**src/rtl/safecrack_pkg.sv**
```systemverilog
// safecrack_pkg: shared FSM states, digit type, sizing constants and digit decode helpers.
package safecrack_pkg;
    typedef enum logic [2:0] {IDLE, PRESS, GAP, DECIDE, WAIT_CLEAR, DONE} state_t;
    typedef logic [1:0] digit_t;
    localparam int NUM_DIGITS = 3;
    localparam int NUM_CODES = 64;
    function automatic logic [3:0] digit_btn(input digit_t d);
        return ~(4'b0001 << d);
    endfunction
    function automatic digit_t code_digit(input logic [5:0] c, input digit_t k);
        return k == 2'd0 ? c[5:4] : k == 2'd1 ? c[3:2] : c[1:0];
    endfunction
endpackage

```
**src/rtl/safecrack_autodialer_if.sv**
```systemverilog
// safecrack_autodialer_if: start/LED inputs and button/status outputs of the autodialer.
interface safecrack_autodialer_if;
    logic       start;
    logic       led_green;
    logic       led_red;
    logic [3:0] btn_n;
    logic       busy;
    logic       found;
    logic       exhausted;
    logic       error;
    logic [5:0] code;
    logic [6:0] attempts;
    modport master(input start, led_green, led_red,
                   output btn_n, busy, found, exhausted, error, code, attempts);
    modport slave(output start, led_green, led_red,
                  input btn_n, busy, found, exhausted, error, code, attempts);
endinterface

```
**src/rtl/safecrack_sync.sv**
```systemverilog
// safecrack_sync: 2-flop synchronizer for asynchronous inputs.
module safecrack_sync #(
    parameter int WIDTH = 1
) (
    input  logic             clk,
    input  logic             rst,
    input  logic [WIDTH-1:0] d,
    output logic [WIDTH-1:0] q
);
    logic [WIDTH-1:0] m;
    always_ff @(posedge clk or posedge rst)
        if (rst) {q, m} <= '0;
        else {q, m} <= {m, d};
endmodule

```
**src/rtl/safecrack_autodialer.sv**
```systemverilog
// safecrack_autodialer: brute-forces a 3-digit lock code by pressing buttons and watching LEDs.
module safecrack_autodialer
    import safecrack_pkg::*;
#(
    parameter int CLK_FREQ            = 50_000_000,
    parameter int PRESS_CYCLES        = CLK_FREQ / 20,
    parameter int GAP_CYCLES          = CLK_FREQ * 3 / 4,
    parameter int DECIDE_CYCLES       = CLK_FREQ / 4,
    parameter int LOCK_TIMEOUT_CYCLES = CLK_FREQ * 12
) (
    input logic clk,
    input logic rst,
    safecrack_autodialer_if.master bus
);
    localparam logic [31:0] PRESS_LD   = 32'(PRESS_CYCLES - 1);
    localparam logic [31:0] GAP_LD     = 32'(GAP_CYCLES - 1);
    localparam logic [31:0] DECIDE_LD  = 32'(DECIDE_CYCLES - 1);
    localparam logic [31:0] TIMEOUT_LD = 32'(LOCK_TIMEOUT_CYCLES - 1);
    state_t      state;
    digit_t      idx;
    logic [31:0] cnt;
    logic        green_ok;
    logic [1:0]  leds;
    safecrack_sync #(.WIDTH(2)) u_sync (
        .clk(clk),
        .rst(rst),
        .d({bus.led_green, bus.led_red}),
        .q(leds)
    );
    wire green = leds[1];
    wire red   = leds[0];
    // idx=3 marks the pre-press gap of a new code; the +1 in GAP wraps it to digit 0
    always_ff @(posedge clk or posedge rst) begin
        if (rst) begin
            state         <= IDLE;
            idx           <= '0;
            cnt           <= '0;
            green_ok      <= 1'b0;
            bus.btn_n     <= 4'hF;
            bus.busy      <= 1'b0;
            bus.found     <= 1'b0;
            bus.exhausted <= 1'b0;
            bus.error     <= 1'b0;
            bus.code      <= '0;
            bus.attempts  <= '0;
        end else begin
            case (state)
                IDLE, DONE: if (bus.start) begin
                    bus.found     <= 1'b0;
                    bus.exhausted <= 1'b0;
                    bus.error     <= 1'b0;
                    bus.code      <= '0;
                    bus.attempts  <= '0;
                    bus.busy      <= 1'b1;
                    bus.btn_n     <= digit_btn(code_digit(6'd0, 2'd0));
                    idx           <= 2'd0;
                    cnt           <= PRESS_LD;
                    state         <= PRESS;
                end
                PRESS: if (cnt == 0) begin
                    bus.btn_n <= 4'hF;
                    cnt       <= GAP_LD;
                    state     <= GAP;
                end else cnt <= cnt - 1;
                GAP: if (cnt == 0) begin
                    if (idx != digit_t'(NUM_DIGITS - 1)) begin
                        idx       <= idx + 2'd1;
                        bus.btn_n <= digit_btn(code_digit(bus.code, idx + 2'd1));
                        cnt       <= PRESS_LD;
                        state     <= PRESS;
                    end else begin
                        green_ok <= 1'b1;
                        cnt      <= DECIDE_LD;
                        state    <= DECIDE;
                    end
                end else cnt <= cnt - 1;
                DECIDE: if (red) begin
                    cnt   <= TIMEOUT_LD;
                    state <= WAIT_CLEAR;
                end else if (cnt == 0) begin
                    bus.found    <= green_ok & green;
                    bus.error    <= ~(green_ok & green);
                    bus.attempts <= green_ok & green ? bus.attempts + 7'd1 : bus.attempts;
                    bus.busy     <= 1'b0;
                    state        <= DONE;
                end else begin
                    green_ok <= green_ok & green;
                    cnt      <= cnt - 1;
                end
                WAIT_CLEAR: if (!red) begin
                    bus.attempts <= bus.attempts + 7'd1;
                    if (bus.code == 6'(NUM_CODES - 1)) begin
                        bus.exhausted <= 1'b1;
                        bus.busy      <= 1'b0;
                        state         <= DONE;
                    end else begin
                        bus.code <= bus.code + 6'd1;
                        idx      <= 2'd3;
                        cnt      <= GAP_LD;
                        state    <= GAP;
                    end
                end else if (cnt == 0) begin
                    bus.error <= 1'b1;
                    bus.busy  <= 1'b0;
                    state     <= DONE;
                end else cnt <= cnt - 1;
                default: state <= IDLE;
            endcase
        end
    end
endmodule

```
**src/flat_wrapper.sv**
```systemverilog
// flat-port wrapper written by rule: the top's interface ports become plain ports
module safecrack_autodialer_flat import safecrack_pkg::*;
#(
    parameter int CLK_FREQ            = 50_000_000,
    parameter int PRESS_CYCLES        = CLK_FREQ / 20,
    parameter int GAP_CYCLES          = CLK_FREQ * 3 / 4,
    parameter int DECIDE_CYCLES       = CLK_FREQ / 4,
    parameter int LOCK_TIMEOUT_CYCLES = CLK_FREQ * 12
)
  (clk, rst, bus_start, bus_led_green, bus_led_red, bus_btn_n, bus_busy, bus_found, bus_exhausted, bus_error, bus_code, bus_attempts);
  safecrack_autodialer_if bus_i ();
  input logic clk;
  input logic rst;
  input wire logic [$bits(bus_i.start)-1:0] bus_start;
  input wire logic [$bits(bus_i.led_green)-1:0] bus_led_green;
  input wire logic [$bits(bus_i.led_red)-1:0] bus_led_red;
  output wire logic [$bits(bus_i.btn_n)-1:0] bus_btn_n;
  output wire logic [$bits(bus_i.busy)-1:0] bus_busy;
  output wire logic [$bits(bus_i.found)-1:0] bus_found;
  output wire logic [$bits(bus_i.exhausted)-1:0] bus_exhausted;
  output wire logic [$bits(bus_i.error)-1:0] bus_error;
  output wire logic [$bits(bus_i.code)-1:0] bus_code;
  output wire logic [$bits(bus_i.attempts)-1:0] bus_attempts;
  assign bus_i.start = bus_start;
  assign bus_i.led_green = bus_led_green;
  assign bus_i.led_red = bus_led_red;
  assign bus_btn_n = bus_i.btn_n;
  assign bus_busy = bus_i.busy;
  assign bus_found = bus_i.found;
  assign bus_exhausted = bus_i.exhausted;
  assign bus_error = bus_i.error;
  assign bus_code = bus_i.code;
  assign bus_attempts = bus_i.attempts;
  safecrack_autodialer #(.CLK_FREQ(CLK_FREQ), .PRESS_CYCLES(PRESS_CYCLES), .GAP_CYCLES(GAP_CYCLES), .DECIDE_CYCLES(DECIDE_CYCLES), .LOCK_TIMEOUT_CYCLES(LOCK_TIMEOUT_CYCLES)) u_core (.clk(clk), .rst(rst), .bus(bus_i));
endmodule
```
**config.mk**
```make
export PLATFORM = ihp-sg13g2
export DESIGN_NAME = safecrack_autodialer_flat
export DESIGN_NICKNAME = d
export VERILOG_FILES = /design/src/rtl/safecrack_pkg.sv /design/src/rtl/safecrack_autodialer_if.sv /design/src/rtl/safecrack_sync.sv /design/src/rtl/safecrack_autodialer.sv /design/src/flat_wrapper.sv
export SDC_FILE = /design/constraint.sdc
export NUM_CORES = 1
export LEC_CHECK = 0
export BUFFER_PORTS_ARGS = -buffer_cell sg13g2_buf_2
export CAP_MARGIN = 20
export CORE_MARGIN = 20
export CORE_UTILIZATION = 66
export DETAILED_ROUTE_END_ITERATION = 8
export PLACE_DENSITY_LB_ADDON = 0.2
export RECOVER_POWER = 100
export SLEW_MARGIN = 10
export SYNTH_ARGS = -nofsm -noshare
export SYNTH_HDL_FRONTEND = slang
export SYNTH_HIERARCHICAL = 1
export SYNTH_SLANG_ARGS = --single-unit
```
**constraint.sdc**
```tcl
create_clock -name clk -period 4.5 [get_ports clk]
set_input_delay 0.675 -clock clk [delete_from_list [all_inputs] [get_ports clk]]
set_output_delay 0.675 -clock clk [all_outputs]
set_load 0.1 [all_outputs]
```
==> run summary, run 1 <==
The run finished, with violations left. The checks that failed: max-fanout violations. The root buffer cell chosen for the clock tree is sg13g2_buf_4. 26 I/O pins were placed. For the placeable core region, the log shows 10200 um^2. The global-route track usage on Metal2 was 0.242; the warning count from the yosys run was 5. The logs give 32 for the number of library cell types mapped by synthesis and 7130 um^2 for the post-synthesis cell area. At the worst endpoint, the arrival time is 2.36 ns. Dividing total power by cell area gives a power density of 201 nW/um^2. The tools report the Metal4 track demand over resource as 0.00434.

Setup repair after global routing left no endpoint under its margin. The number of antenna violations at the first check in global routing is 0. In the final routing, the length of wire on Metal2 measures 6610 um. For the max-slew headroom at the worst pin, the log shows 0.799. The fraction of post-synthesis cell area in the top cell type by area is 0.433. After detailed routing, the average wire length per cell comes to 26.0 um. Number of buffer cells added on primary ports: 25. TritonCTS built the clock tree. Clock-pin slew was measured on the worst setup and hold paths at 0.03 ns. Metal2 is the most crowded layer. The residual overflow from global routing was 0.

Synthesis produced a netlist with a net count of 507. The run gives 3707 as the via count of the first global-routing pass. The floorplan die width was 144 um; the total of hold buffers inserted after clock tree synthesis was 0. The min-delay analysis places its worst path in the category flip-flop to flip-flop.

After clock tree synthesis, the repair step resized 0 gates. In the layout the commonest cells are sg13g2_o21ai_1, sg13g2_dfrbpq_1, sg13g2_buf_1. Across the run, the number of max-cap violations was 0. The largest area contributor in the netlist is sg13g2_dfrbpq_1.

The leakage power figure was 199 nW; the aggregate negative setup slack was 0 ns. The die covers 20700 um^2. Setup violations remaining at the end of the flow were counted as 0. The clock latency at the later pin of the worst-skew pair was 0.33 ns. For the number of max-fanout violations in the final report, the log shows 1. The tools report the highest ir drop seen on vdd as 2.11 mV. Detailed placement ended at an HPWL of 10500 um.

Static timing analysis puts the maximum clock frequency at 0.462 GHz. Number of clock sinks seen by CTS: 63. Slew of the pin with the lowest slew margin: 0.504 ns.

In this run the vertical extent of the chip is 144 um. The worst-path maximum fanout was 7. The setup path with the least slack is of type flip-flop to flip-flop.

CTS built an H-tree with a depth of 4. The detail route stage leaves a number of antenna-violating nets equal to 0. The share of the clock period used by the worst path after layout came out at 0.481.

After detailed routing, the number of remaining DRC violations is 0. The logs give 5 for the number of optimization iterations in the first detailed-route pass and 0 for the final hold violation count. The total routing resource utilization after global routing is 0.0963. After detailed routing, the Metal3 layer carries 6120 um of wire. Routability-driven placement finished with a final weighted congestion of 0.532. Entering global routing, the biggest net connects 17 pins. The required time at the worst-slack endpoint is 4.70 ns, and the detail-routed via count per cell is 7.35. Hold is met by 0.192 ns.

The Metal3 global-route usage was 0.150. On the final layout, the worst clock skew is 0.00548 ns. For the routed via count, the log shows 3982. The run gives 2 as the deepest clock path buffer count. The first-pass GRT wire length came out at 22700 um.

At the end of the flow, the number of nets in the layout was 548. The layout cell share with drive strength beyond 1 is 0.0406, and the tap cell count is 0. The tools report the critical path startpoint category as a flip-flop. Yosys attributes the largest share of cell area to sg13g2_dfrbpq_1, sg13g2_o21ai_1, sg13g2_a21oi_1. In this run, the number of DRC markers left after iteration 0 of detailed routing was 485. The area growth from synthesis to layout is 7.08%. The kind of end point of the critical path is a flip-flop. The initial core utilization was 0.699; the synthesis-stage register bit count was 63. Row generation in the floorplan step produced 26 rows.

The per-instance average area after synthesis is 14.2 um^2. Wire segments on Metal4 add up to 1260 um in the final route. The run gives 0 as the number of max-slew violations in the final report. The logs give 17 for the total CTS buffers and 0 for the final antenna diode count. The cell count after synthesis was 502. For the finished layout, the period the worst path requires is 2.16 ns.

The register area share after synthesis came out at 0.433. The routed design has 14100 um of wire. The run gives 0 as the post-CTS setup repair buffer count.
[state kept, by name, indices dropped and copies added (netlist names)]
signal                count
u_core/bus.attempts       7
u_core/bus.btn_n          4
u_core/bus.busy           1
u_core/bus.code           6
u_core/bus.error          1
u_core/bus.exhausted      1
u_core/bus.found          1
u_core/cnt               32
u_core/green_ok           1
u_core/idx                2
u_core/state              3
u_core/u_sync/m           2
u_core/u_sync/q           2
[synth_stat cells, drive strengths merged]
master / count
buf: 41
xnor2: 2
nor3: 31
nor2: 48
dfrbpq: 63
or2: 4
or4: 8
and4: 5
a21oi: 41
nand3: 19
nor4: 12
nor2b: 7
nand3b: 6
and2: 13
a22oi: 16
and3: 7
a221oi: 10
or3: 2
a21o: 6
mux2: 4
o21ai: 63
nand2: 38
nand2b: 25
inv: 27
nand4: 4
[metrics by stage]
stage | total power (W) | area, um^2 | cells | setup WS (ns) | util
finish | 0.00153 | 7630 | 542 | 2.34 | 0.749
global route | 0.00159 | 7630 | 542 | 2.22 | 0.749
CTS | 0.00154 | 7690 | 542 | 2.59 | 0.755
detailed placement | 0.00112 | 7290 | 524 | 2.49 | 0.716
global placement | 0.00111 | 7290 | 524 | 2.62 | 0.716
floorplan | 0.00107 | 7130 | 502 | 2.58 | -
[cell type report]
cell class | count | area [um^2]
Multi-Input combinational cell | 371 | 3540
Sequential cell | 63 | 3090
Fill cell | 476 | 2560
Timing Repair Buffer | 63 | 463
Clock buffer | 17 | 392
Inverter | 27 | 147
Clock inverter | 1 | 5.44
[logic make-up (layout without fill, tap and decap cells)]
group / Yosys count / in the layout / synth area share
mux: 4 / 4 / 0.0102
simple gates: 229 / 229 / 0.296
flops: 63 / 63 / 0.433
buf+inv: 68 / 108 / 0.0680
compound gates: 136 / 136 / 0.189
xor+xnor: 2 / 2 / 0.00407
[routing by layer]
layer / vias up / part of all wire
Metal3: 255 / 0.43
Metal2: 1827 / 0.47
Metal1: 1890 / -
Metal4: 10 / 0.090
Metal5: - / 0.0065
[path summary, 6_finish.rpt]
| path | slack (ns) | start | endpoint | depth (start not counted) |
|---|---|---|---|---|
| setup / recovery | 2.34 | u_core/cnt[0]$_DFFE_PP0P_ | u_core/cnt[12]$_DFFE_PP0P_ | 7 |
| hold / removal | 0.19 | u_core/u_sync/m[0]$_DFF_PP0_ | u_core/u_sync/q[0]$_DFF_PP0_ | 0 |
| setup reg to reg | 2.34 | u_core/cnt[0]$_DFFE_PP0P_ | u_core/cnt[12]$_DFFE_PP0P_ | 7 |
| hold reg to reg | 0.19 | u_core/u_sync/m[0]$_DFF_PP0_ | u_core/u_sync/q[0]$_DFF_PP0_ | 0 |
| max in group asynchronous | 3.11 | rst | u_core/cnt[12]$_DFFE_PP0P_ | 5 |
| min in group asynchronous | 0.64 | rst | u_core/u_sync/q[0]$_DFF_PP0_ | 2 |
[worst max-delay path, cell delays in order (launching register included)]
cell and delay (ns):
sg13g2_dfrbpq_1 0.22, sg13g2_nor4_1 0.46, sg13g2_and4_1 0.31, sg13g2_nand4_1 0.45, sg13g2_buf_1 0.23, sg13g2_o21ai_1 0.11
sg13g2_and3_1 0.18, sg13g2_a221oi_1 0.06
[where the power goes]
group | switching [W] | total (W) | internal, W
logic | 0.000126 | 0.000199 | 0.0000730
registers | 0.0000553 | 0.000913 | 0.000858
clock network | 0.000153 | 0.000421 | 0.000268
No activity file was read; power rests on OpenSTA's default activity.
==> run 2, diff against run 1 <==
- CORE_UTILIZATION: 66 -> 61
- clock period: 4.5 -> 2 ns (I/O delays scaled with it)
==> run 2 against run 1 <==
  * The run still ends with max-fanout violations unresolved
  * Clock power up 130%
  * Sequential share of layout area down 0.52 points
  * First-iteration DRC count down 21%
  * Clock-buffer cell count unchanged
  * Sequential power up 120%
  * Critical endpoint is now u_core/bus.btn_n[3]$_DFFE_PP1P_
  * Highest routed layer unchanged
==> run summary, run 2 (same netlist as run 1, synthesis figures left out) <==
The run finished, with violations left. Failing checks: max-fanout violations (unchanged). The total power density per cell area is 449 nW/um^2 (was 201 nW/um^2). Most used cells in the layout excluding fill and tap cells: sg13g2_buf_1, sg13g2_o21ai_1, sg13g2_dfrbpq_1 (was sg13g2_o21ai_1, sg13g2_dfrbpq_1, sg13g2_buf_1). The slew of the pin with the lowest slew margin came out at 0.433 ns (was 0.504 ns).

The number of max-slew violations in the final report was 0 (unchanged); the maximum level of the CTS H-tree was 4 (unchanged). The run gives 0.541 GHz (was 0.462 GHz) as the maximum operating frequency. The number of max-fanout violations in the final report was 1 (unchanged); the deepest clock path buffer count was 2 (unchanged). The max-slew headroom at the worst pin came out at 0.827 (was 0.799). The row count came out at 27 (was 26).

Launch instance of the worst register-to-register path: u_core/cnt[17]$_DFFE_PP0P_ (was u_core/cnt[0]$_DFFE_PP0P_). Type of the worst setup path: flip-flop to flip-flop (unchanged). The y dimension of the die is 148 um (was 144 um), and the depth of the most critical reg-to-reg path is 6 (was 7). For the total routing resource utilization after global routing, the log shows 0.0923 (was 0.0963). The placeable core region is 11000 um^2 (was 10200 um^2). Start point of the critical path: u_core/cnt[17]$_DFFE_PP0P_ (was u_core/cnt[0]$_DFFE_PP0P_). The clock latency at the later pin of the worst-skew pair was 0.34 ns (was 0.33 ns); the worst-path maximum fanout was 5 (was 7). The share of the clock period used by the worst path after layout works out to 0.924 (was 0.481). TritonCTS built the clock tree. Top Registers: u_core/cnt: 32 flops, u_core/bus.attempts: 7 flops, u_core/bus.code: 6 flops (unchanged). The final non-filler cell total was 553 (was 542); the routed via count was 4007 (was 3982). The logs give 2.07 ns (was 2.36 ns) for the data arrival time of the critical path and 559 (was 548) for the post-layout net count.

The number of antenna violations at the first check in global routing was 0 (unchanged). First-pass GRT wire length: 22900 um (was 22700 um). The initial core utilization was 0.649 (was 0.699); the die outline area was 21900 um^2 (was 20700 um^2). The routed wirelength normalized by instance count works out to 26.2 um (was 26.0 um). The logs give 385 (was 485) for the initial DRC count and 0 (unchanged) for the DRC violations left. The number of buffer cells added on primary ports is 25 (unchanged), and the post-CTS setup repair buffer count is 0 (unchanged).

The slack of the worst reg-to-reg path was 0.15 ns (was 2.34 ns); the highest ir drop seen on vdd was 4.43 mV (was 2.11 mV). The clock tree root driver cell was sg13g2_buf_4 (unchanged). The residual overflow from global routing was 0 (unchanged); the detail-routed via count per cell was 7.25 (was 7.35). The clock transition at the registers of the reported paths works out to 0.03 ns (about the same). For the post-place setup slack, the log shows 0.245 ns (was 2.49 ns).

The count of max-cap constraint violations was 0 (unchanged). The kind of end point of the critical path was a flip-flop (unchanged). The run gives 0 (unchanged) as the final hold violation count. For the required time at the worst-slack endpoint, the log shows 2.22 ns (was 4.70 ns). The aggregate negative setup slack was 0 ns (unchanged). Signed area change from the synthesized netlist to the final layout: 8.48% (was 7.08%).

Register name with the most flops: u_core/cnt (unchanged). The count of endpoints failing setup in the final report is 0 (unchanged), and the layout cell share with drive strength beyond 1 is 0.0452 (was 0.0406). The run gives 0.705 (was 0.749) as the final core area utilization. For the final worst slack, the log shows 0.152 ns (was 2.34 ns). The logs give 241 nW (was 199 nW) for the leakage power figure and 5 (unchanged) for the number of optimization iterations in the first detailed-route pass.

The critical path startpoint category is a flip-flop (unchanged). The via count of the first global-routing pass was 3677 (was 3707); the maximum number of pins on one net before global-route repair was 17 (unchanged). The run gives 26 (unchanged) as the boundary pin count. The leading cell type in the layout, fill and taps excluded is sg13g2_buf_1.

The total of hold buffers inserted after clock tree synthesis is 0 (unchanged), and the routability congestion estimate from global placement is 0.484 (was 0.532). The number of cells in the design after placement is 535 (was 524). The shortest clock period the worst path allows after layout is 1.85 ns (was 2.16 ns).

The run gives 0 (unchanged) as the final antenna diode count. The worst clock skew is 0.00714 ns (was 0.00548 ns), and the flip-flop count of the largest register, all copies and words added is 32 (unchanged). The run gives 0 (unchanged) as the tap cell count. Floorplan die width: 148 um (was 144 um).

For the final hold slack, the log shows 0.0514 ns (was 0.192 ns). The post-cts repair resize count is 0 (unchanged), and the HPWL after detailed placement is 10900 um (was 10500 um). The tools report the worst setup path endpoint as u_core/bus.btn_n[3]$_DFFE_PP1P_ (was u_core/cnt[12]$_DFFE_PP0P_). Path class of the lowest-slack min-delay path: input port to flip-flop (was flip-flop to flip-flop). Setup repair after global routing left no endpoint under its margin.

The total CTS buffers came out at 17 (unchanged). The number of clock sinks seen by CTS is 63 (unchanged). The run gives 14500 um (was 14100 um) as the routed wire length.

The capture instance of the worst register-to-register path was u_core/bus.btn_n[3]$_DFFE_PP1P_ (was u_core/cnt[12]$_DFFE_PP0P_). The count of antenna-violating nets left after detailed routing was 0 (unchanged).
## run 2: metrics by stage
stage	power, W	instance area, um^2
2_1_floorplan	0.00241	7130
3_3_place_gp	0.00250	7390
3_5_place_dp	0.00252	7390
4_1_cts	0.00348	7780
5_1_grt	0.00359	7730
6_report	0.00347	7730
## run 2: power breakdown
| group | switching, W | total, W | internal (W) |
|---|---|---|---|
| clock | 0.000355 | 0.000958 | 0.000604 |
| sequential | 0.000125 | 0.00205 | 0.00193 |
| combinational | 0.000285 | 0.000456 | 0.000171 |
## run 2: critical path: stages, from the launching register on
cell	delay (ns)
sg13g2_dfrbpq_1	0.22
sg13g2_or4_1	0.29
sg13g2_nor4_2	0.22
sg13g2_nand4_1	0.37
sg13g2_a221oi_1	0.27
sg13g2_and2_1	0.19
sg13g2_mux2_1	0.18
## run 2: per-layer routing
layer / track usage / wire (um) / vias to the layer above
Metal5: 0 / 67 / -
Metal4: 0.00213 / 1090 / 15
Metal3: 0.149 / 6500 / 235
Metal2: 0.228 / 6850 / 1838
Metal1: - / - / 1919
## run 2: worst min-delay path by stage
stage / start / endpoint / slack [ns] / depth (start not counted)
6_report: bus_led_green / u_core/u_sync/m[1]$_DFF_PP0_ / 0.05 / 1
5_1_grt: bus_led_red / u_core/u_sync/m[0]$_DFF_PP0_ / 0.02 / 1
4_1_cts: bus_led_red / u_core/u_sync/m[0]$_DFF_PP0_ / 0.05 / 1
3_5_place_dp: u_core/u_sync/m[1]$_DFF_PP0_ / u_core/u_sync/q[1]$_DFF_PP0_ / 0.19 / 0
3_3_place_gp: u_core/u_sync/m[1]$_DFF_PP0_ / u_core/u_sync/q[1]$_DFF_PP0_ / 0.19 / 0
2_1_floorplan: u_core/u_sync/m[0]$_DFF_PP0_ / u_core/u_sync/q[0]$_DFF_PP0_ / 0.18 / 0
## run 2: area by class of cell
cell class	instances	area, um^2
Clock buffer	17	392
Clock inverter	1	5.44
Fill cell	540	3240
Inverter	27	147
Multi-Input combinational cell	371	3550
Sequential cell	63	3090
Timing Repair Buffer	74	552
==> run 3, diff against run 2 <==
- BUFFER_PORTS_ARGS: -buffer_cell sg13g2_buf_2 -> default
- CORE_UTILIZATION: 61 -> 63
- DONT_BUFFER_PORTS: default -> 1
- PLACE_DENSITY: default -> 0.78
- PLACE_DENSITY_LB_ADDON: 0.2 -> default
==> run 3 against run 2 <==
  * The run still ends with max-fanout violations unresolved
  * Critical endpoint is now u_core/bus.btn_n[1]$_DFFE_PP1P_
  * Via count fell by 3.1%
  * Non-clock buffer count fell by 15
  * Routed wire length fell by 1.2%
==> run summary, run 3 (same netlist as run 1, synthesis figures left out) <==
The tap cell count came out at 0 (unchanged). The total CTS buffers was 17 (unchanged). The path class of the lowest-slack min-delay path is input port to asynchronous set/reset pin (was input port to flip-flop). The tools report the initial DRC count as 309 (was 385). The register name with the most flops was u_core/cnt (unchanged). The row count was 27 (unchanged); the y dimension of the die was 146 um (was 148 um). The flow ran to the end, but the final reports show violations.

The highest ir drop seen on vdd is 8.92 mV (was 4.43 mV), and the placed cell area is 7210 um^2 (was 7390 um^2). The total power density per cell area is 453 nW/um^2 (was 449 nW/um^2), and the total of hold buffers inserted after clock tree synthesis is 2 (was 0). The tools report the data arrival time of the critical path as 2.10 ns (was 2.07 ns).

Setup repair after global routing left no endpoint under its margin. The final hold slack is 0.175 ns (was 0.0514 ns), and the detail-routed via count per cell is 7.22 (was 7.25). For the count of endpoints failing setup in the final report, the log shows 0 (unchanged). The layout cell share with drive strength beyond 1 is 0.0353 (was 0.0452), and the initial core utilization is 0.658 (was 0.649). The deepest clock path buffer count was 2 (unchanged); the sum of buffers and inverters on the critical path was 0 (unchanged). Worst clock skew: 0.00611 ns (was 0.00714 ns). TritonCTS built the clock tree. The launch instance of the worst register-to-register path was u_core/cnt[16]$_DFFE_PP0P_ (was u_core/cnt[17]$_DFFE_PP0P_).

The logs give 26 (unchanged) for the boundary pin count and 1 (unchanged) for the number of max-fanout violations in the final report. The flip-flop count of the largest register, all copies and words added is 32 (unchanged). The leakage power figure came out at 241 nW (about the same).

The tools report the clock latency at the later pin of the worst-skew pair as 0.34 ns (about the same). The tools report the clock tree root driver cell as sg13g2_buf_4 (unchanged). The worst setup path endpoint is u_core/bus.btn_n[1]$_DFFE_PP1P_ (was u_core/bus.btn_n[3]$_DFFE_PP1P_). The clock transition at the registers of the reported paths works out to 0.03 ns (about the same). The logs give 17 (unchanged) for the maximum number of pins on one net before global-route repair and 0.791 (was 0.827) for the max-slew headroom at the worst pin. The type of the worst setup path was flip-flop to flip-flop (unchanged). The placeable core region came out at 10800 um^2 (was 11000 um^2).

Shortest clock period the worst path allows after layout: 1.88 ns (was 1.85 ns). The slowest stage cell on the critical path is sg13g2_nand4_1 (unchanged). The post-cts repair resize count is 0 (unchanged), and the depth of the most critical reg-to-reg path is 6 (unchanged). The share of the clock period used by the worst path after layout was 0.939 (was 0.924). Top Registers: u_core/cnt: 32 flops, u_core/bus.attempts: 7 flops, u_core/bus.code: 6 flops (unchanged). The critical path depth in cells was 6 (unchanged); the die outline area was 21400 um^2 (was 21900 um^2).

Failing checks: max-fanout violations (unchanged). The maximum level of the CTS H-tree was 4 (unchanged); the slew of the pin with the lowest slew margin was 0.524 ns (was 0.433 ns). The tools report the DRC violations left as 0 (unchanged). The aggregate negative setup slack came out at 0 ns (unchanged). The tools report the final hold violation count as 0 (unchanged). The tools report the routed via count as 3883 (was 4007).

Chain of cells forming the critical path: or4_1, nor4_1, nand4_1, a221oi_1, and2_1, mux2_1 (was or4_1, nor4_2, nand4_1, a221oi_1, and2_1, mux2_1). The slack of the worst reg-to-reg path is 0.12 ns (was 0.15 ns). The post-layout net count came out at 544 (was 559).

Most used cells in the layout excluding fill and tap cells: sg13g2_o21ai_1, sg13g2_dfrbpq_1, sg13g2_buf_1 (was sg13g2_buf_1, sg13g2_o21ai_1, sg13g2_dfrbpq_1). The routed wirelength normalized by instance count works out to 26.6 um (was 26.2 um). The family with the most delay on the worst path is simple AND/OR/NAND/NOR gates (unchanged). The HPWL after detailed placement was 10800 um (was 10900 um).

The tools report the final antenna diode count as 0 (unchanged). The logs give 0.703 (was 0.705) for the final core area utilization and 7620 um^2 (was 7730 um^2) for the cell area after layout. For the number of clock sinks seen by CTS, the log shows 63 (unchanged). For the post-CTS setup repair buffer count, the log shows 0 (unchanged).

The critical path startpoint category was a flip-flop (unchanged). The worst-path maximum fanout was 5 (unchanged); the first-pass GRT wire length was 22900 um (about the same). The number of buffer cells added on primary ports came out at 0 (was 25). The tools report the capture instance of the worst register-to-register path as u_core/bus.btn_n[1]$_DFFE_PP1P_ (was u_core/bus.btn_n[3]$_DFFE_PP1P_). The run gives 0.492 (was 0.484) as the routability congestion estimate from global placement. The via count of the first global-routing pass was 3646 (was 3677). Signed area change from the synthesized netlist to the final layout: 6.85% (was 8.48%). The residual overflow from global routing was 0 (unchanged); the total routing resource utilization after global routing was 0.0937 (was 0.0923). The tools report the required time at the worst-slack endpoint as 2.22 ns (about the same).

The count of max-cap constraint violations was 0 (unchanged). The maximum operating frequency is 0.532 GHz (was 0.541 GHz), and the count of antenna-violating nets left after detailed routing is 0 (unchanged). The floorplan die width was 146 um (was 148 um); the number of antenna violations at the first check in global routing was 0 (unchanged). For the routed wire length, the log shows 14300 um (was 14500 um). Number of max-slew violations in the final report: 0 (unchanged). The worst stage delay on the critical path is 0.34 ns (was 0.37 ns). The number of optimization iterations in the first detailed-route pass was 5 (unchanged). Start point of the critical path: u_core/cnt[16]$_DFFE_PP0P_ (was u_core/cnt[17]$_DFFE_PP0P_). The kind of end point of the critical path is a flip-flop (unchanged).
run 3: power by group:
| part | total (W) | switching, W | internal (W) |
|---|---|---|---|
| combinational | 0.000424 | 0.000255 | 0.000169 |
| sequential | 0.00208 | 0.000152 | 0.00193 |
| clock | 0.000946 | 0.000343 | 0.000603 |
| total | 0.00345 | 0.000750 | 0.00270 |
run 3: area by class of cell:
class                      count  area (um^2)
clock inverter                 1         5.44
inverter                      27          147
timing repair buffer          59          446
multi-input combinational    371         3540
fill                         526         3210
clock buffer                  17          392
sequential                    63         3090
run 3: worst min path at each step:
stage                                  from                      endpoint  slack, ns  depth (start not counted)
6_report                                rst  u_core/u_sync/m[0]$_DFF_PP0_       0.18                          1
5_1_grt                                 rst  u_core/u_sync/m[0]$_DFF_PP0_       0.13                          1
4_1_cts                                 rst  u_core/u_sync/m[1]$_DFF_PP0_       0.11                          1
3_5_place_dp   u_core/u_sync/m[0]$_DFF_PP0_  u_core/u_sync/q[0]$_DFF_PP0_       0.19                          0
3_3_place_gp   u_core/u_sync/m[0]$_DFF_PP0_  u_core/u_sync/q[0]$_DFF_PP0_       0.19                          0
2_1_floorplan  u_core/u_sync/m[0]$_DFF_PP0_  u_core/u_sync/q[0]$_DFF_PP0_       0.18                          0
run 3: through the flow:
step | setup WS [ns] | cells | power, W
final | 0.122 | 538 | 0.00345
after global routing | 0.0518 | 538 | 0.00359
after CTS | 0.272 | 538 | 0.00347
after detailed placement | 0.312 | 518 | 0.00251
after global placement | 0.329 | 518 | 0.00249
after floorplan | 0.347 | 502 | 0.00241
run 3: worst register-to-register path, delay by kind of cell, from the launching register on:
| family | cells | stage delay [ns] |
|---|---|---|
| AOI/OAI and AO/OA | 1 | 0.26 |
| and+or+nand+nor | 4 | 1.11 |
| muxes | 1 | 0.17 |
| DFF | 1 | 0.21 |
run 3: routing by layer:
layer / vias up / wire length [um] / GRT usage
Metal2: 1806 / 6940 / 0.233
Metal3: 185 / 6580 / 0.151
Metal4: 4 / 788 / 0.000431
Metal5: - / 29 / 0
Metal1: 1888 / - / -
